### config.mk
export PLATFORM = ihp-sg13g2
export DESIGN_NAME = des_key_sched_dec
export DESIGN_NICKNAME = d
export VERILOG_FILES = /design/src/rtl/des_pkg.sv /design/src/rtl/des_pc2.sv /design/src/rtl/des_key_sched_dec.sv
export SDC_FILE = /design/constraint.sdc
export NUM_CORES = 1
export LEC_CHECK = 0
export ABC_CLOCK_PERIOD_IN_PS = 2400
export BUFFER_PORTS_ARGS = -buffer_cell sg13g2_buf_4
export CORE_MARGIN = 24
export CORE_UTILIZATION = 30
export DETAILED_ROUTE_END_ITERATION = 10
export PLACE_DENSITY_LB_ADDON = 0.3
export REMOVE_ABC_BUFFERS = 1
export SYNTH_ARGS = -nofsm -noshare
export SYNTH_HDL_FRONTEND = slang
export SYNTH_SLANG_ARGS = --single-unit
### constraint.sdc
create_clock -name clk -period 2.4 [get_ports clk]
set_clock_uncertainty 0.1 [all_clocks]
set_input_delay 0.36 -clock clk [delete_from_list [all_inputs] [get_ports clk]]
set_output_delay 0.36 -clock clk [all_outputs]
set_load 0.05 [all_outputs]
### src/rtl/des_pkg.sv
// Shared DES key-schedule definitions: PC-1/PC-2 index tables, rotation schedule,
// round index type and key-schedule state encoding (FIPS 46-3).
package des_pkg;

    typedef logic [3:0] round_t;

    typedef enum logic [0:0] {
        ST_IDLE = 1'b0,
        ST_RUN  = 1'b1
    } ks_state_t;

    // Entries are 1-based DES bit numbers; bit 1 is the MSB of the source vector.
    localparam int PC1 [56] = '{
        57, 49, 41, 33, 25, 17,  9,  1, 58, 50, 42, 34, 26, 18,
        10,  2, 59, 51, 43, 35, 27, 19, 11,  3, 60, 52, 44, 36,
        63, 55, 47, 39, 31, 23, 15,  7, 62, 54, 46, 38, 30, 22,
        14,  6, 61, 53, 45, 37, 29, 21, 13,  5, 28, 20, 12,  4
    };

    localparam int PC2 [48] = '{
        14, 17, 11, 24,  1,  5,  3, 28, 15,  6, 21, 10,
        23, 19, 12,  4, 26,  8, 16,  7, 27, 20, 13,  2,
        41, 52, 31, 37, 47, 55, 30, 40, 51, 45, 33, 48,
        44, 49, 39, 56, 34, 53, 46, 42, 50, 36, 29, 32
    };

    // Rotation amount of each round, indexed by round number minus 1.
    localparam logic [1:0] SHIFTS [16] = '{
        2'd1, 2'd1, 2'd2, 2'd2, 2'd2, 2'd2, 2'd2, 2'd2,
        2'd1, 2'd2, 2'd2, 2'd2, 2'd2, 2'd2, 2'd2, 2'd1
    };

    function automatic logic [27:0] rot28(input logic [27:0] v, input logic left,
                                          input logic [1:0] amt);
        logic [27:0] r;
        if (left)
            r = (amt == 2'd2) ? {v[25:0], v[27:26]} : {v[26:0], v[27]};
        else
            r = (amt == 2'd2) ? {v[1:0], v[27:2]} : {v[0], v[27:1]};
        return r;
    endfunction

endpackage

### src/rtl/des_pc2.sv
// Purely combinational DES PC-2 permutation: 56-bit C||D to 48-bit round subkey.
// cd[55] is C bit 1; subkey[47] is PC-2 output bit 1.
module des_pc2
    import des_pkg::*;
(
    input  logic [55:0] cd,
    output logic [47:0] subkey
);

    for (genvar i = 0; i < 48; i++) begin : g_pc2
        assign subkey[47-i] = cd[56-PC2[i]];
    end

endmodule

### src/rtl/des_key_sched_dec.sv
// Iterative DES key schedule emitting K16..K1 (decryption order), one per handshake.
// Optional DES_KS_ENC_EN adds a mode_enc input selecting K1..K16 (encryption order).
module des_key_sched_dec
    import des_pkg::*;
(
    input  logic        clk,
    input  logic        rst_n,
    input  logic        key_valid,
    output logic        key_ready,
    input  logic [63:0] key_in,
`ifdef DES_KS_ENC_EN
    input  logic        mode_enc,
`endif
    output logic        subkey_valid,
    input  logic        subkey_ready,
    output logic [47:0] subkey,
    output logic [3:0]  subkey_round,
    output logic        subkey_last
);

    ks_state_t   state;
    logic [27:0] c;
    logic [27:0] d;
    round_t      round;
    logic        enc;

    logic        mode_sel;
    logic [55:0] pc1_cd;
    round_t      next_idx;
    logic [1:0]  shift_amt;
    logic        final_round;

`ifdef DES_KS_ENC_EN
    assign mode_sel = mode_enc;
`else
    assign mode_sel = 1'b0;
`endif

    for (genvar i = 0; i < 56; i++) begin : g_pc1
        assign pc1_cd[55-i] = key_in[64-PC1[i]];
    end

    // Decryption undoes the shift of the round just shown; encryption applies the next one.
    assign next_idx    = round + 4'd1;
    assign shift_amt   = enc ? SHIFTS[next_idx] : SHIFTS[round];
    assign final_round = enc ? (round == 4'd15) : (round == 4'd0);

    assign key_ready    = (state == ST_IDLE);
    assign subkey_valid = (state == ST_RUN);
    assign subkey_round = round;
    assign subkey_last  = subkey_valid && final_round;

    des_pc2 u_pc2 (
        .cd     ({c, d}),
        .subkey (subkey)
    );

    // NOTE: sequential state uses non-blocking assignments so every register sees pre-edge values.
    always_ff @(posedge clk or negedge rst_n) begin
        if (!rst_n) begin
            state <= ST_IDLE;
            c     <= '0;
            d     <= '0;
            round <= '0;
            enc   <= 1'b0;
        end else begin
            case (state)
                ST_IDLE: begin
                    if (key_valid) begin
                        enc   <= mode_sel;
                        c     <= mode_sel ? rot28(pc1_cd[55:28], 1'b1, 2'd1) : pc1_cd[55:28];
                        d     <= mode_sel ? rot28(pc1_cd[27:0],  1'b1, 2'd1) : pc1_cd[27:0];
                        round <= mode_sel ? 4'd0 : 4'd15;
                        state <= ST_RUN;
                    end
                end
                ST_RUN: begin
                    if (subkey_ready) begin
                        if (final_round) begin
                            state <= ST_IDLE;
                        end else begin
                            c     <= rot28(c, enc, shift_amt);
                            d     <= rot28(d, enc, shift_amt);
                            round <= enc ? next_idx : round - 4'd1;
                        end
                    end
                end
                default: state <= ST_IDLE;
            endcase
        end
    end

endmodule

# == Word level (Yosys, flattened, before mapping) ==
# Memory sizes are Yosys's and may differ from the RTL's.
# Index checks and enable logic that the tools add are counted.
# op_classes
bitwise,2
muxes,20
n_lt_le_gt_ge,1
shift,0
n_addsub,1
n_div,0
n_eq_ne,4
mul,0
reduce_logical,3
# ops
op,count
$mux W28,8
$pmux W28 S2,2
$mux W4,3
$pmux W4 S2,1
$ne A2 B2 Y1 const B,3
$ge A5 B5 Y1 const B,1
$not A4 Y5,1
$logic_not A4 Y1,1
$mux W2,2
$sub A4 B1 Y4 const B,1
$mux W1,3
$reduce_and A3 Y1,1
$eq A2 B2 Y1 const B,1
$pmux W1 S2,1
$logic_and A1 B1 Y1,1
$not A1 Y1,1
# word_totals
reg_bits,61
ramBits,0
wordCells,36
in_bits,68
mem_count,1
romBits,32
latch_bits,0
# mem_list
memory,words,word_bits,read_ports,rd_ports_with_merged_regs,wr,line_no,rtl
(no name shown),16,2,1,0,0,des_key_sched_dec.sv:45,assign shift_amt = enc ? SHIFTS[next_idx] : SHIFTS[round];

# == Logic depth before layout (Yosys ltp) ==
# Gate-level depths: netlist of run 1.
# logic_depth
word_depth,9
depth_mapped,8

# == By module ==
# From an unflattened synthesis of run 1, not the netlist that was laid out.
# unflattened
cells_unflattened,467
area_unflattened_um2,7471.5
# modules_own_cells
mod,area_each_um2,cells_each,instances
des_key_sched_dec,7123.1,419,1
des_pc2,348.4,48,1

# == Worst setup path after synthesis of run 1 ==
# Ideal clock, no wire load.
# synth_timing
kind,register to register
from,"reg state, in the netlist subkey_valid"
to,reg d[10]
slack_ns,0.740
stages_incl_launch_ff,9
arrival_ns,1.433
required_ns,2.172
setup_time_ns,0.128
cell_sequence,dfrbpq_1 > buf_8 > inv_1 > nor4_2 > or2_1 > buf_8 > buf_8 > nand2_1 > o21ai_1
# synth_via
elab_chain_len,3
# synth_lines
item,line_no,rtl
start: declaration,des_key_sched_dec.sv:21,ks_state_t state;
start signal: assignment,des_key_sched_dec.sv:61,state <= ST_IDLE;
start signal: assignment,des_key_sched_dec.sv:74,state <= ST_RUN;
start signal: assignment,des_key_sched_dec.sv:80,state <= ST_IDLE;
$not A1 Y1,n/a,
$ne A2 B2 Y1 (no line),n/a,
$reduce_and A3 Y1 (no line),n/a,
end signal: assignment,des_key_sched_dec.sv:72,"d <= mode_sel ? rot28(pc1_cd[27:0], 1'b1, 2'd1) : pc1_cd[27:0];"
end signal: assignment,des_key_sched_dec.sv:83,"d <= rot28(d, enc, shift_amt);"
end: declaration,des_key_sched_dec.sv:23,logic [27:0] d;
# Parallel ways exist; a longest one is shown, timed or not.
# A chain may end at the register's enable or synchronous reset.

# == Final worst setup path of run 1 ==
# layout_timing
from,"reg round[2], in the netlist subkey_round[2]"
to,reg d[20]
# layout_via
elab_chain_len,9
# layout_lines
item,line_no,rtl
start: declaration,des_key_sched_dec.sv:24,round_t round;
start signal: assignment,des_key_sched_dec.sv:73,round <= mode_sel ? 4'd0 : 4'd15;
start signal: assignment,des_key_sched_dec.sv:84,round <= enc ? next_idx : round - 4'd1;
$not A4 Y5 (implied by the code),des_key_sched_dec.sv:45,
$mem_v2 Z16 W2,n/a,
$mux W2 (implied by the code) (2 in a row),des_key_sched_dec.sv:45,
$eq A2 B2 Y1,des_pkg.sv:39,"r = (amt == 2'd2) ? {v[1:0], v[27:2]} : {v[0], v[27:1]};"
$mux W28,des_pkg.sv:39,
$mux W28,des_key_sched_dec.sv:79,if (final_round) begin
$mux W28,des_key_sched_dec.sv:78,if (subkey_ready) begin
$pmux W28 S2,des_key_sched_dec.sv:67,case (state)
# Parallel ways exist; a longest one is shown, timed or not. The select of a mux whose other input is x is not followed.

==> reports/metrics.csv, run 1 <==
metric,value,unit
holdCritPathClass,primary input to flip-flop,
min_period,1.84,ns
arrival,1.91,ns
taps,0,
status,"finished, violations left",
cp.required,2.47,ns
rsz0062_at_grt,no,
synth_seq_cells,61,
drv_cap,0,
synth_comb_area_leader,compound AO/OA/AOI/OAI gates,
first_pass_iters,4,
fin_util,39.9,%
die_h,201,µm
fmax,542,MHz
grt_overflow,0,
yosysSeqAreaShare,42.4,%
initial_core_util,31.2,%
slew_headroom,79.7,%
clockBufferDepth,2,
diodes,0,
setup_viol,0,
vias,3244,
placementRows,39,
via_per_inst,5.73,
startpoint_type,flip-flop,
wl_metal3,7.89,mm
leakage,916,nW
io_buffers,114,
numCtsBuffers,17,
gp_congestion,0.510,
min_from,subkey_ready,
metal2Wirelength,8.79,mm
ios,123,
end_kind,flip-flop,
cpMaxStageDelayCell,o21ai_1,
first_global_vias,3550,
syn2layout_area_growth,27.9,%
setup.worst_path.start,subkey_round[2],
worst_pin_slew,0.509,ns
coreArea,22600,µm²
dpl.hpwl,13.7,mm
die_area,40500,µm²
finalHoldViolCount,0,
drv_slew,0,
place_area,8240,µm²
drc,0,
dr_wl_metal4,60,µm
crit_path_frequent_cell,o21ai_1,
htree_levels,4,
netlist_area,7040,µm²
postLayoutCellArea,9010,µm²
finalPower,6.66,mW
min_period_over_period,76.8,%
rr_startpoint,subkey_round[2],
first_iter_violations,195,
ant_nets,0,
postCtsResizedCells,0,
final_nets,633,
grtUsageTotal,5.66,%
synth-compound-area-share,15.9,%
slowest_delay,0.43,ns
vdd_ir_drop_max,7210,µV
wl_per_cell,29.6,µm
muxShareOfSynthArea,14.2,%
grt_max_degree,17,
grt_pass1_wl,25.5,mm
p_per_area,739,nW/µm²
syn_inst,457,
fanout_violations,1,
crit_fanout,8,
cts_hold_buf,0,
cts_tree,done,
synth_xor_area_share,0,%
yosys.area_share.simple,14.6,%
whs,0.126,ns
cts-root-buf,buf_8,
wl,16.7,mm
path_cells,or2_1 > o21ai_1 > buf_2 > buf_1 > mux2_1 > nor2_1 > o21ai_1,
avgSynthCellArea,15.4,µm²
synth.distinct_cells,22,
clk_pin_slew_worst_paths,0.03,ns
clock_latency,0.29,ns
drive_above_1_share,24.7,%
violations,fanout limit,
grt_antenna_before_repair,0,
final_cell_mix,"117 x o21ai_1, 115 x buf_4, 61 x nand2_1, 61 x dfrbpq_1, 55 x mux2_1",
clkSinkCount,61,
synth_warnings,1,
post-cts-setup-buffers,0,
crit_type,flip-flop to flip-flop,
dieWidth,201,µm
layout_commonest_cell,o21ai_1,
-- registers in the layout, summed over array words and instances (netlist names) --
name and count:
c 28, d 28, subkey_round 4, subkey_valid 1
-- routing by layer --
metal | part of all wire (%) | up-vias | GRT usage (%)
Metal5 | 0 | - | 0
Metal4 | 0.36 | 0 | 0
Metal3 | 47 | 21 | 9.56
Metal2 | 53 | 1453 | 13.5
Metal1 | - | 1770 | -
-- path summary, 6_finish.rpt --
| path | slack [ns] | endpoint | cells past startpoint |
|---|---|---|---|
| max | 0.56 | d[20] | 7 |
| min | 0.13 | subkey_valid | 2 |
| max reg2reg | 0.56 | d[20] | 7 |
| min reg2reg | 0.19 | d[2] | 2 |
| max in group asynchronous | 1.37 | c[7] | 4 |
| min in group asynchronous | 0.18 | d[7] | 1 |
-- cell type report --
| type | count | area, µm² |
|---|---|---|
| clock buffer | 17 | 749 |
| clock inverter | 3 | 16.3 |
| fill | 1427 | 13600 |
| inverter | 5 | 27.2 |
| multi-input combinational | 310 | 3150 |
| sequential | 61 | 2990 |
| timing repair buffer | 170 | 2080 |
-- through the flow --
stage,std cells,setup slack (ns),TNS (ns)
final,566,0.557,0
after global routing,566,0.415,0
after CTS,566,0.548,0
after detailed placement,546,0.559,0
after global placement,546,0.565,0
after floorplan,376,-1.42,-82.44
-- cells in the mapped netlist, drive strengths merged --
cell | instances | area [µm²]
a21o | 1 | 12.7
mux2 | 55 | 998
a21oi | 1 | 9.07
nand3b | 1 | 12.7
nor2 | 52 | 377
nand4 | 1 | 10.9
nand3 | 5 | 45.4
and2 | 3 | 27.2
dfrbpq | 61 | 2990
a221oi | 2 | 29.0
o21ai | 117 | 1060
or2 | 6 | 54.4
nor4 | 1 | 21.8
nand2b | 2 | 18.1
nand2 | 61 | 443
inv | 5 | 27.2
buf | 81 | 882
a22oi | 1 | 10.8
or4 | 1 | 14.5
-- worst max-delay path: cells and delay by family, from the launching register on --
family / cells / cell delay, ns
AO/OA/AOI/OAI: 2 / 0.51
buffers and inverters: 2 / 0.45
flip-flops: 1 / 0.23
multiplexers: 1 / 0.20
AND/OR/NAND/NOR: 2 / 0.23
-- cells by family after synthesis --
family / Yosys count
simple gates: 133
compound gates: 122
buf+inv: 86
flops: 61
mux: 55
-- where the power goes --
part	switching (mW)	total [mW]	internal [mW]
registers	0.290	2.30	2.01
clock network	0.385	1.38	0.999
logic	1.69	2.98	1.29
total	2.36	6.66	4.30
No activity file was read; power rests on OpenSTA's default activity.
==> inputs of run 2 (changes only) <==
ABC_CLOCK_PERIOD_IN_PS = 1700   (was 2400)
clock period = 1.7 ns   (was 2.4 ns; I/O delays follow)
==> run 2 against run 1 <==
The flow still finishes with violations (fanout limit). Flip-flop and latch count unchanged. Hold slack got worse by 0.11 ns. Final cell count increased by 0.35%. First-iteration DRC count decreased by 18%. Power increased by 42%. Critical path depth unchanged. Count of clock-buffer cells in the layout unchanged. Wire length increased by 1.0%. Via count increased by 0.77%. Setup slack got worse by 0.40 ns. Sequential power increased by 41%. Fmax increased by 20%. Largest cell class unchanged. Largest power group unchanged. Highest routed layer unchanged.
==> reports/metrics.csv, run 2 (synthesis results as in run 1) <==
metric,value,unit,change
fin_util,40.1,%,was 39.9%
cp.required,1.77,ns,was 2.47 ns
fmax,649,MHz,was 542 MHz
wl_per_cell,29.8,µm,was 29.6 µm
finalHoldViolCount,0,,unchanged
switching_share,35.5,%,about the same
ant_nets,0,,unchanged
startpoint_type,flip-flop,,unchanged
final_nets,635,,was 633
slowest_delay,0.24,ns,was 0.43 ns
drc,0,,unchanged
coreArea,22600,µm²,unchanged
whs,0.0191,ns,was 0.126 ns
cpMaxStageDelayCell,dfrbpq_1,,was o21ai_1
rsz0062_at_grt,no,,unchanged
holdCritPathClass,primary input to flip-flop,,unchanged
placementRows,39,,unchanged
worst_pin_slew,0.255,ns,was 0.509 ns
crit_type,flip-flop to flip-flop,,unchanged
first_global_vias,3586,,was 3550
syn2layout_area_growth,28.4,%,was 27.9%
via_per_inst,5.76,,was 5.73
layout_commonest_cell,o21ai_1,,unchanged
taps,0,,unchanged
fillers,1462,,was 1427
crit_fanout,8,,unchanged
clkSinkCount,61,,unchanged
drv_slew,0,,unchanged
numCtsBuffers,17,,unchanged
diodes,0,,unchanged
pwr-share-comb,44.9,%,was 44.7%
dieWidth,201,µm,unchanged
setup_viol,0,,unchanged
vdd_ir_drop_max,19500,µV,was 7210 µV
first_pass_iters,4,,unchanged
grt_overflow,0,,unchanged
grtUsageTotal,5.72,%,was 5.66%
p_per_area,1040,nW/µm²,was 739 nW/µm²
post-cts-setup-buffers,0,,unchanged
intPower,6.09,mW,was 4.30 mW
clock_latency,0.29,ns,about the same
arrival,1.61,ns,was 1.91 ns
vias,3269,,was 3244
htree_levels,4,,unchanged
final_cell_mix,"117 x o21ai_1, 114 x buf_4, 61 x nand2_1, 61 x dfrbpq_1, 55 x mux2_1",,"was 117 x o21ai_1, 115 x buf_4, 61 x nand2_1, 61 x dfrbpq_1, 55 x mux2_1"
io_buffers,114,,unchanged
postCtsResizedCells,0,,unchanged
violations,fanout limit,,unchanged
drive_above_1_share,25.9,%,was 24.7%
dpl.hpwl,13.7,mm,about the same
clkPwrFrac,20.7,%,was 20.8%
die_area,40500,µm²,unchanged
cts_hold_buf,0,,unchanged
cts_tree,done,,unchanged
grt_max_degree,17,,unchanged
end_kind,flip-flop,,unchanged
gp_congestion,0.506,,was 0.510
leakage,905,nW,was 916 nW
wl,16.9,mm,was 16.7 mm
ios,123,,unchanged
clockBufferDepth,2,,unchanged
status,"finished, violations left",,unchanged
initial_core_util,31.2,%,unchanged
first_iter_violations,159,,was 195
grt_pass1_wl,25.6,mm,was 25.5 mm
switchingPower,3.35,mW,was 2.36 mW
slew_headroom,89.8,%,was 79.7%
drv_cap,0,,unchanged
die_h,201,µm,unchanged
min_period_over_period,90.7,%,was 76.8%
grt_antenna_before_repair,0,,unchanged
clk_pin_slew_worst_paths,0.03,ns,about the same
min_period,1.54,ns,was 1.84 ns
path_cells,or2_1 > o21ai_1 > buf_2 > buf_2 > mux2_1 > nor2_1 > o21ai_1,,was or2_1 > o21ai_1 > buf_2 > buf_1 > mux2_1 > nor2_1 > o21ai_1
cts-root-buf,buf_8,,unchanged
share_seq_of_total_power,34.3,%,was 34.5%
fanout_violations,1,,unchanged
[run 2: cell count changes in the layout (fill, tap and decap cells not counted), sizes merged]
cell	delta
buf	+2
[run 2: per-layer routing]
layer | wire [µm] | track usage (%)
Metal2 | 8900 | 13.8
Metal3 | 7900 | 9.51
Metal4 | 100 | 0
Metal5 | 0 | 0
[run 2: per-stage QoR]
step | setup TNS [ns] | instance area, µm² | power [mW] | instances | setup WS [ns]
finish | 0 | 9040 | 9.44 | 568 | 0.158
global route | 0 | 9040 | 10.0 | 568 | 0.0396
global placement | 0 | 8280 | 7.50 | 548 | 0.144
floorplan | -124.94 | 6160 | 6.34 | 376 | -2.12
CTS | 0 | 9040 | 9.54 | 568 | 0.138
detailed placement | 0 | 8280 | 7.55 | 548 | 0.133
[run 2: final timing paths]
kind | from | endpoint | slack (ns) | cells after the start
max in group asynchronous | rst_n | c[11] | 0.96 | 3
worst min-delay path | subkey_ready | subkey_valid | 0.02 | 2
worst min register to register | d[2] | d[2] | 0.20 | 2
min in group asynchronous | rst_n | c[1] | 0.07 | 1
worst max-delay path | subkey_round[2] | d[10] | 0.16 | 7
worst max register to register | subkey_round[2] | d[10] | 0.16 | 7
[run 2: cell type report]
| cell class | instances | area, µm² | area share, % |
|---|---|---|---|
| Clock buffer | 17 | 749 | 8.28 |
| Clock inverter | 3 | 16.3 | 0.181 |
| Inverter | 5 | 27.2 | 0.301 |
| Multi-Input combinational cell | 310 | 3150 | 34.8 |
| Sequential cell | 61 | 2990 | 33.0 |
| Timing Repair Buffer | 172 | 2120 | 23.4 |
[run 2: worst max-delay path: cells and delay by family, from the launching register on]
family	cells	cell delay, ns
compound gates	2	0.29
buf+inv	2	0.37
flops	1	0.24
mux	1	0.19
simple gates	2	0.25
[run 2: power groups by stage]
stage | clock (mW) | combinational (mW) | sequential, mW
after global routing | 2.06 | 4.64 | 3.32
after global placement | 0 | 4.25 | 3.25
after detailed placement | 0 | 4.28 | 3.27
after floorplan | 0 | 2.34 | 4.00
after CTS | 1.99 | 4.29 | 3.25
final | 1.96 | 4.24 | 3.24
==> inputs of run 3 (changes only) <==
PLACE_DENSITY_LB_ADDON = 0.15   (was 0.3)
==> run 3 against run 2 <==
Wire length down 1.9%. Critical endpoint is now d[18]. Via count down 1.4%. Clock power about the same. The run still ends with fanout limit unresolved. Fmax up 0.51%. Cell area up 0.86%. Highest routed layer unchanged.
==> reports/metrics.csv, run 3 (synthesis results as in run 1) <==
metric,value,unit,change
first_iter_violations,169,,was 159
share_seq_of_total_power,34.3,%,about the same
ios,123,,unchanged
dpl.hpwl,13.5,mm,was 13.7 mm
crit_type,flip-flop to flip-flop,,unchanged
post-cts-setup-buffers,0,,unchanged
first_global_vias,3637,,was 3586
arrival,1.60,ns,was 1.61 ns
leakage,904,nW,was 905 nW
clock_latency,0.29,ns,about the same
grt_overflow,0,,unchanged
numCtsBuffers,17,,unchanged
diodes,0,,unchanged
io_buffers,114,,unchanged
pwr-share-comb,45.0,%,was 44.9%
rsz0062_at_grt,no,,unchanged
syn2layout_area_growth,29.5,%,was 28.4%
drive_above_1_share,25.5,%,was 25.9%
p_per_area,1040,nW/µm²,about the same
intPower,6.13,mW,was 6.09 mW
place_inst,556,,was 548
vias,3222,,was 3269
drv_cap,0,,unchanged
cts-root-buf,buf_8,,unchanged
vdd_ir_drop_max,8640,µV,was 19500 µV
postCtsResizedCells,0,,unchanged
initial_core_util,31.2,%,unchanged
htree_levels,4,,unchanged
grt_antenna_before_repair,0,,unchanged
first_pass_iters,4,,unchanged
min_period_over_period,90.2,%,was 90.7%
finalHoldViolCount,0,,unchanged
die_area,40500,µm²,unchanged
clkPwrFrac,20.6,%,was 20.7%
grt_pass1_wl,25.3,mm,was 25.6 mm
switchingPower,3.34,mW,was 3.35 mW
placementRows,39,,unchanged
cp.required,1.77,ns,about the same
grtUsageTotal,5.58,%,was 5.72%
switching_share,35.3,%,was 35.5%
coreArea,22600,µm²,unchanged
die_h,201,µm,unchanged
wl,16.6,mm,was 16.9 mm
status,"finished, violations left",,unchanged
stdcell_count,576,,was 568
fmax,652,MHz,was 649 MHz
clockBufferDepth,2,,unchanged
wl_per_cell,28.8,µm,was 29.8 µm
startpoint_type,flip-flop,,unchanged
slew_headroom,89.3,%,was 89.8%
min_period,1.53,ns,was 1.54 ns
drc,0,,unchanged
cts_hold_buf,0,,unchanged
gp_congestion,0.528,,was 0.506
clk_pin_slew_worst_paths,0.03,ns,about the same
clkSinkCount,61,,unchanged
final_cell_mix,"117 x o21ai_1, 115 x buf_4, 61 x nand2_1, 61 x dfrbpq_1, 55 x mux2_1",,"was 117 x o21ai_1, 114 x buf_4, 61 x nand2_1, 61 x dfrbpq_1, 55 x mux2_1"
cts_tree,done,,unchanged
holdCritPathClass,primary input to flip-flop,,unchanged
end_kind,flip-flop,,unchanged
worst_pin_slew,0.267,ns,was 0.255 ns
dieWidth,201,µm,unchanged
taps,0,,unchanged
finalPower,9.47,mW,was 9.44 mW
setup_viol,0,,unchanged
fanout_violations,2,,was 1
violations,fanout limit,,unchanged
ant_nets,0,,unchanged
via_per_inst,5.59,,was 5.76
layout_commonest_cell,o21ai_1,,unchanged
grt_max_degree,17,,unchanged
crit_fanout,8,,unchanged
drv_slew,0,,unchanged
final_nets,643,,was 635
==> run 3: changes by cell type in the layout (fill, tap and decap cells not counted), sizes merged <==
cell  delta
buf      +8
==> run 3: worst max-delay path: stages, from the launching register on <==
cell,delay [ns]
dfrbpq_1,0.25
or2_1,0.18
o21ai_1,0.15
buf_4,0.17
buf_1,0.22
mux2_1,0.21
nor2_1,0.07
o21ai_1,0.07
==> run 3: through the flow <==
step / instance area [µm²] / setup TNS (ns) / hold slack (ns) / worst slack [ns] / util (%)
floorplan: 6160 / -124.94 / 0.172 / -2.12 / -
global placement: 8360 / 0 / 0.184 / 0.186 / 37.0
detailed placement: 8360 / 0 / 0.189 / 0.177 / 37.0
CTS: 9120 / 0 / 0.0181 / 0.134 / 40.4
global route: 9120 / 0 / 0.0363 / 0.0774 / 40.4
finish: 9120 / 0 / 0.0358 / 0.166 / 40.4
==> run 3: cell type report <==
type / instances / area [µm²]
clock inverters: 3 / 16.3
fillers: 1451 / 13500
flip-flops and latches: 61 / 2990
inverters: 5 / 27.2
multi-input cells: 310 / 3150
clock buffers: 17 / 749
repair buffers: 180 / 2200
==> run 3: power by group through the flow <==
| stage | Clock [mW] | Sequential [mW] | Combinational [mW] |
|---|---|---|---|
| global route | 2.05 | 3.33 | 4.67 |
| floorplan | 0 | 4.00 | 2.34 |
| detailed placement | 0 | 3.28 | 4.32 |
| CTS | 1.99 | 3.26 | 4.34 |
| global placement | 0 | 3.27 | 4.30 |
| finish | 1.96 | 3.25 | 4.27 |
==> run 3: path summary, 6_finish.rpt <==
check                           startpoint           end  slack, ns  cells after the start
hold / removal                subkey_ready  subkey_valid       0.04                      2
setup reg to reg           subkey_round[2]         d[18]       0.17                      7
hold reg to reg                      c[19]         c[19]       0.20                      2
min in group asynchronous            rst_n          d[6]       0.08                      1
setup / recovery           subkey_round[2]         d[18]       0.17                      7
max in group asynchronous            rst_n          c[8]       0.93                      3
==> run 3: per-layer routing <==
layer / vias to the layer above / global-route usage (%) / routed length, µm
Metal1: 1790 / - / -
Metal5: - / 0 / 0
Metal2: 1410 / 12.7 / 8500
Metal3: 22 / 9.93 / 8030
Metal4: 0 / 0 / 53
